### config.mk
export PLATFORM = ihp-sg13g2
export DESIGN_NAME = tnew_stage_tracker
export DESIGN_NICKNAME = d
export VERILOG_FILES = /design/src/rtl/tnew_stage_tracker.sv
export SDC_FILE = /design/constraint.sdc
export NUM_CORES = 1
export LEC_CHECK = 0
export BUFFER_PORTS_ARGS = -buffer_cell sg13g2_buf_2
export CORE_MARGIN = 20
export CORE_UTILIZATION = 45
export DETAILED_ROUTE_END_ITERATION = 12
export PLACE_DENSITY = 0.74
export SYNTH_ARGS = -nofsm -noshare
export SYNTH_HDL_FRONTEND = slang
export SYNTH_SLANG_ARGS = --single-unit
### constraint.sdc
create_clock -name clk -period 1.2 [get_ports clk]
set_input_delay 0.24 -clock clk [delete_from_list [all_inputs] [get_ports clk]]
set_output_delay 0.24 -clock clk [all_outputs]
set_load 0.02 [all_outputs]
### src/rtl/tnew_stage_tracker.sv
`default_nettype none
// ============================================================================
//  Module   : tnew_stage_tracker
//  Purpose  : Tracks {Dst, Tnew} for the E, M and W pipeline stages. From
//             those records it derives the D-stage stall and the D-stage
//             forwarding selects for both source registers.
//  Revision : 1.0 - initial release
// ----------------------------------------------------------------------------
//  Ports
//    clk                     core clock, rising edge
//    reset                   synchronous reset, active high
//    D_Tnew[1:0]             original Tnew of the D instruction (01 alu, 10 load)
//    D_RegWrite              D instruction writes the GRF
//    D_Dst[4:0]              D instruction destination register
//    D_Rs/D_Rt[4:0]          D instruction source registers
//    D_UseRs/D_UseRt         source register is actually read
//    D_TuseRs/D_TuseRt[1:0]  cycles until the source is needed (0 = D, 1 = E)
//    D_IsMd, MDU_Busy        only with TRACKER_MDU_BUSY_EN: MDU structural hazard
//    Stall                   freeze PC and D, inject a bubble into E
//    FwdRsSel/FwdRtSel[1:0]  00 GRF, 01 from M, 10 from W
//    E/M/W_Tnew[1:0]         tracked per-stage Tnew
//    E/M/W_Dst[4:0]          tracked per-stage destination (0 = no write)
//  Configuration
//    TRACKER_MDU_BUSY_EN     when defined, adds D_IsMd/MDU_Busy and ORs
//                            (D_IsMd & MDU_Busy) into Stall
// ============================================================================
module tnew_stage_tracker (
    input  logic       clk,
    input  logic       reset,
    input  logic [1:0] D_Tnew,
    input  logic       D_RegWrite,
    input  logic [4:0] D_Dst,
    input  logic [4:0] D_Rs,
    input  logic [4:0] D_Rt,
    input  logic       D_UseRs,
    input  logic       D_UseRt,
    input  logic [1:0] D_TuseRs,
    input  logic [1:0] D_TuseRt,
`ifdef TRACKER_MDU_BUSY_EN
    input  logic       D_IsMd,
    input  logic       MDU_Busy,
`endif
    output logic       Stall,
    output logic [1:0] FwdRsSel,
    output logic [1:0] FwdRtSel,
    output logic [1:0] E_Tnew,
    output logic [1:0] M_Tnew,
    output logic [1:0] W_Tnew,
    output logic [4:0] E_Dst,
    output logic [4:0] M_Dst,
    output logic [4:0] W_Dst
);

    localparam logic [1:0] c_FWD_GRF = 2'b00;
    localparam logic [1:0] c_FWD_M   = 2'b01;
    localparam logic [1:0] c_FWD_W   = 2'b10;

    // Stage records
    logic [4:0] r_e_dst, r_m_dst, r_w_dst;
    logic [1:0] r_e_tnew, r_m_tnew, r_w_tnew;

    // Per-source views: index 0 = rs, index 1 = rt
    logic [4:0] w_src  [2];
    logic       w_use  [2];
    logic [1:0] w_tuse [2];
    logic [1:0] w_fwd  [2];
    logic [1:0] w_conflict;
    logic       w_mdu_stall;

    // Tnew counts down by one per stage and must stop at zero: a bubble or an
    // already-ready result must never wrap to 3 and create a phantom hazard.
    function automatic logic [1:0] sat_dec(input logic [1:0] t);
        return (t == 2'd0) ? 2'd0 : (t - 2'd1);
    endfunction

    assign w_src[0]  = D_Rs;
    assign w_src[1]  = D_Rt;
    assign w_use[0]  = D_UseRs;
    assign w_use[1]  = D_UseRt;
    assign w_tuse[0] = D_TuseRs;
    assign w_tuse[1] = D_TuseRt;

    generate
        for (genvar i = 0; i < 2; i++) begin : g_src
            // W never appears here: its Tnew is always 0, so it can only
            // forward, never stall.
            assign w_conflict[i] = w_use[i] & (w_src[i] != 5'd0) &
                                   (((r_e_dst == w_src[i]) & (r_e_tnew > w_tuse[i])) |
                                    ((r_m_dst == w_src[i]) & (r_m_tnew > w_tuse[i])));

            // M is checked first so the youngest ready producer wins.
            assign w_fwd[i] = ((w_src[i] != 5'd0) && (r_m_dst == w_src[i]) && (r_m_tnew == 2'd0)) ? c_FWD_M :
                              ((w_src[i] != 5'd0) && (r_w_dst == w_src[i]))                       ? c_FWD_W :
                                                                                                     c_FWD_GRF;
        end
    endgenerate

`ifdef TRACKER_MDU_BUSY_EN
    assign w_mdu_stall = D_IsMd & MDU_Busy;
`else
    assign w_mdu_stall = 1'b0;
`endif

    assign Stall    = (|w_conflict) | w_mdu_stall;
    assign FwdRsSel = w_fwd[0];
    assign FwdRtSel = w_fwd[1];

    always_ff @(posedge clk) begin
        if (reset) begin
            r_e_dst  <= 5'd0;
            r_e_tnew <= 2'd0;
            r_m_dst  <= 5'd0;
            r_m_tnew <= 2'd0;
            r_w_dst  <= 5'd0;
            r_w_tnew <= 2'd0;
        end else begin
            if (Stall) begin
                // D is held, so E receives a bubble that matches nothing.
                r_e_dst  <= 5'd0;
                r_e_tnew <= 2'd0;
            end else begin
                r_e_dst  <= D_RegWrite ? D_Dst : 5'd0;
                r_e_tnew <= D_Tnew;
            end
            // M and W always advance; a stall only freezes the front end.
            r_m_dst  <= r_e_dst;
            r_m_tnew <= sat_dec(r_e_tnew);
            r_w_dst  <= r_m_dst;
            r_w_tnew <= sat_dec(r_m_tnew);
        end
    end

    assign E_Dst  = r_e_dst;
    assign E_Tnew = r_e_tnew;
    assign M_Dst  = r_m_dst;
    assign M_Tnew = r_m_tnew;
    assign W_Dst  = r_w_dst;
    assign W_Tnew = r_w_tnew;

endmodule
`default_nettype wire

==> metrics.md <==
| Metric | Value |
|---|---|
| Outcome | `finished with violations` |
| Failing checks | `setup timing` |
| Total GRT Usage | `0.0602` |
| WP data arrival | `just over 1 ns` |
| Max layer used | `Metal4` |
| WHS | `0.199 ns` |
| Worst setup startpoint | `M_Dst[4]$_SDFF_PP0_` |
| Synth top area share | `0.464` |
| Multi-input logic area | `0.00116 mm2` |
| Routed len/inst | `22.3 um` |
| Mapped Cells | `132` |
| Metal3 Routed Length | `2200 um` |
| Die height | `110 um` |
| Cell Count Post-Placement | `219` |
| Most common cell in the netlist | `xor2_1` |
| Full die area | `0.0121 mm2` |
| Top_reg_cell synth | `dfrbpq_1` |
| CTS tree | `done` |
| Via Count | `1146` |
| Synthesized cell area | `0.00222 mm2` |
| First-pass GRT wire length | `7830 um` |
| Max-fanout violation count | `0` |
| Detailed Routing Iterations Pass 1 | `4` |
| Residual overflow from global routing | `0` |
| HP Start | `D_Dst[0]` |
| Total routed wirelength | `5220 um` |
| R2R Path End | `E_Dst[4]$_SDFF_PP0_` |
| Core ar. | `around 0.0045 mm2` |
| WHS Endpoint | `E_Dst[0]$_SDFF_PP0_` |
| Synth warn | `1` |
| R2R Setup Slk | `roughly 0.12 ns` |
| Mean Syn Cell Area | `approximately 17 um2` |
| Worst path bufs/invs | `2` |
| Worst stage delay on the critical path | `0.21 ns` |
| Sequential fraction of the synthesis area | `0.464` |
| Fillers | `230` |
| Minimum clock period | `1.27 ns` |
| Iter 0 DRT Violations | `between 80 and 90` |
| CTS root buf | `buf_4` |
| Leakage power | `98.3 nW` |
| Antenna violations before repair | `0` |
| Largest area contributor in the netlist | `dfrbpq_1` |
| Maximum vdd drop | `4280 uV` |
| Routed wl Metal4 | `122 um` |
| Slew Limit Headroom | `0.929` |
| Wl on Metal2 | `2900 um` |
| Power Total | `between 1 and 1.5 mW` |
| Antenna Nets Post-Route | `0` |
| Hold Buf Count CTS | `0` |
| Slew Viols, Final | `0` |
| Register area | `0.00104 mm2` |
| R2r worst-path depth | `7` |
| Post-DP HPWL | `4330 um` |
| FMAX | `785 MHz` |
| Worst-path clk slew | `0.04 ns` |
| Non-Filler Instances | `approximately 230` |
| Vias per inst | `~4.9` |
| Setup TNS | `-0.290 ns` |
| Worst-path cell chain | `xor2_1 > nor2_2 > and4_1 > buf_2 > nor4_2 > buf_2` |
| Crit path kind | `reg2out` |
| # IOs | `52` |
| Nets@finish | `259` |
| CTS HTree Levels | `2` |
| #FFs+latches synth | `21` |
| Final Cycle Share | `1.06` |
| Unrepaired setup endpoints after global routing | `true` |
| Synthesis-to-finish area growth | `42.8%` |
| Synth top area cells | `dfrbpq_1, xor2_1, nor2b_1, nand2b_1, nor3_1` |
| Tapcells | `0` |
| Slowest CP cell | `dfrbpq_2` |
| # diodes | `0` |
| Critical path fanouts, max | `3` |
| Drt drc | `0` |
| CTS sink count | `21` |
| Port Buffers | `51` |
| RD Place Congestion | `0.552` |
| CP Data Required Time | `0.96 ns` |
| Least-Margin Pin Slew | `0.178 ns` |
| Final Setup Violations | `5` |
| Power Dens Cells | `471 mW/mm2` |
| CP endpoint kind | `output pin` |
| Hold path depth | `3` |
| Place WS | `-0.0752 ns` |
| Later-pin clock latency in the skew report | `0.19 ns` |
| Commonest cells post-synth | `xor2_1, dfrbpq_1, nor2b_1` |
| Final Hold Fails | `0` |
| Final worst slack | `-0.0744 ns` |
| Starting Density | `0.496` |
| Yosys cell types | `20` |
| Vias in the first global route | `1180` |
| Top cell family by delay on the critical path | `simple AND/OR/NAND/NOR gates` |
| Share of layout cells above drive strength 1 | `0.333` |
| Hold crit path type | `in2reg` |
| Clock skew | `0.00414 ns` |
| CP Launch Type | `flip-flop` |
| R2r startpoint | `M_Dst[0]$_SDFF_PP0_` |
| CTS max path bufs | `2` |
| Max-cap viol count | `0` |
| CTS Buf Count | `5` |
| Rows | `17` |
| Die Wd | `~110 um` |
| Largest net degree at the start of global routing | `9` |
| CP dominant cell by count | `buf_2` |
cell type report:
class / instances / area share
Clock inverter: 3 / 0.00516
Timing Repair Buffer: 77 / 0.211
Clock buffer: 5 / 0.0229
Sequential cell: 21 / 0.330
Tie cell: 21 / 0.0481
Multi-Input combinational cell: 97 / 0.366
Inverter: 10 / 0.0172
where the power goes:
group / switching, mW / total (mW) / internal [mW]
combinational: 0.100 / 0.194 / 0.0938
clock: 0.153 / 0.313 / 0.161
sequential: 0.0132 / 0.983 / 0.970
total: 0.266 / 1.49 / 1.22
repair_timing:
action                                 CTS  global route
cloned                                   0             0
endpoints found under the hold margin    0             0
pin swaps                                7             5
setup buffers                            4             3
setup endpoints to repair                5            10
resized for setup                       10             8
stage by stage:
stage	cell area (um2)	utilization
2_1_floorplan	2360	-
3_3_place_gp	2930	0.656
3_5_place_dp	2930	0.656
4_1_cts	3090	0.691
5_1_grt	3170	0.708
6_report	3170	0.708
worst min-delay path: stages:
cell	delay [ns]
buf_2	0.06
nand2_1	0.03
nor2_1	0.03
kinds of logic after synthesis:
group / after synthesis / synth area share
other: 1 / 0.00327
DFF: 21 / 0.464
and+or+nand+nor: 59 / 0.266
AOI/OAI and AO/OA: 8 / 0.0327
buffers and inverters: 13 / 0.0376
xor gates and xnor gates: 30 / 0.196
how the worst max path moves through the flow:
stage | endpoint | depth (start not counted)
after floorplan | FwdRsSel[1] | 4
after global placement | FwdRtSel[0] | 6
after detailed placement | FwdRtSel[0] | 6
after CTS | FwdRtSel[0] | 5
after global routing | Stall | 5
final | FwdRtSel[1] | 6
routing by layer:
metal / global-route usage / vias to the layer above
Metal3: 0.0909 / 21
Metal4: 0 / 0
Metal1: - / 629
Metal2: 0.159 / 496
Metal5: 0 / -
registers in the layout, indices dropped and copies added, names as in the netlist:
name,flops
M_Dst,5
E_Dst,5
W_Dst,5
W_Tnew,2
E_Tnew,2
M_Tnew,2
layout by cell type (no fill, tap or decap):
cell | synthesis | layout
a21oi_1 | 5 | 5
and2_1 | 2 | 2
and4_1 | 2 | 2
buf_1 | 2 | 25
buf_2 | 0 | 51
buf_4 | 1 | 5
buf_8 | 0 | 1
dfrbpq_1 | 21 | 13
dfrbpq_2 | 0 | 8
inv_1 | 10 | 13
nand2_1 | 5 | 5
nand2b_1 | 7 | 7
nand4_1 | 5 | 5
nor2_1 | 7 | 5
nor2_2 | 0 | 2
nor2b_1 | 15 | 13
nor2b_2 | 0 | 2
nor3_1 | 7 | 5
nor3_2 | 2 | 4
nor4_2 | 2 | 5
o21ai_1 | 3 | 3
or4_1 | 2 | 2
tiehi | 1 | 21
xor2_1 | 30 | 30
(Power assumes the default switching activity.)
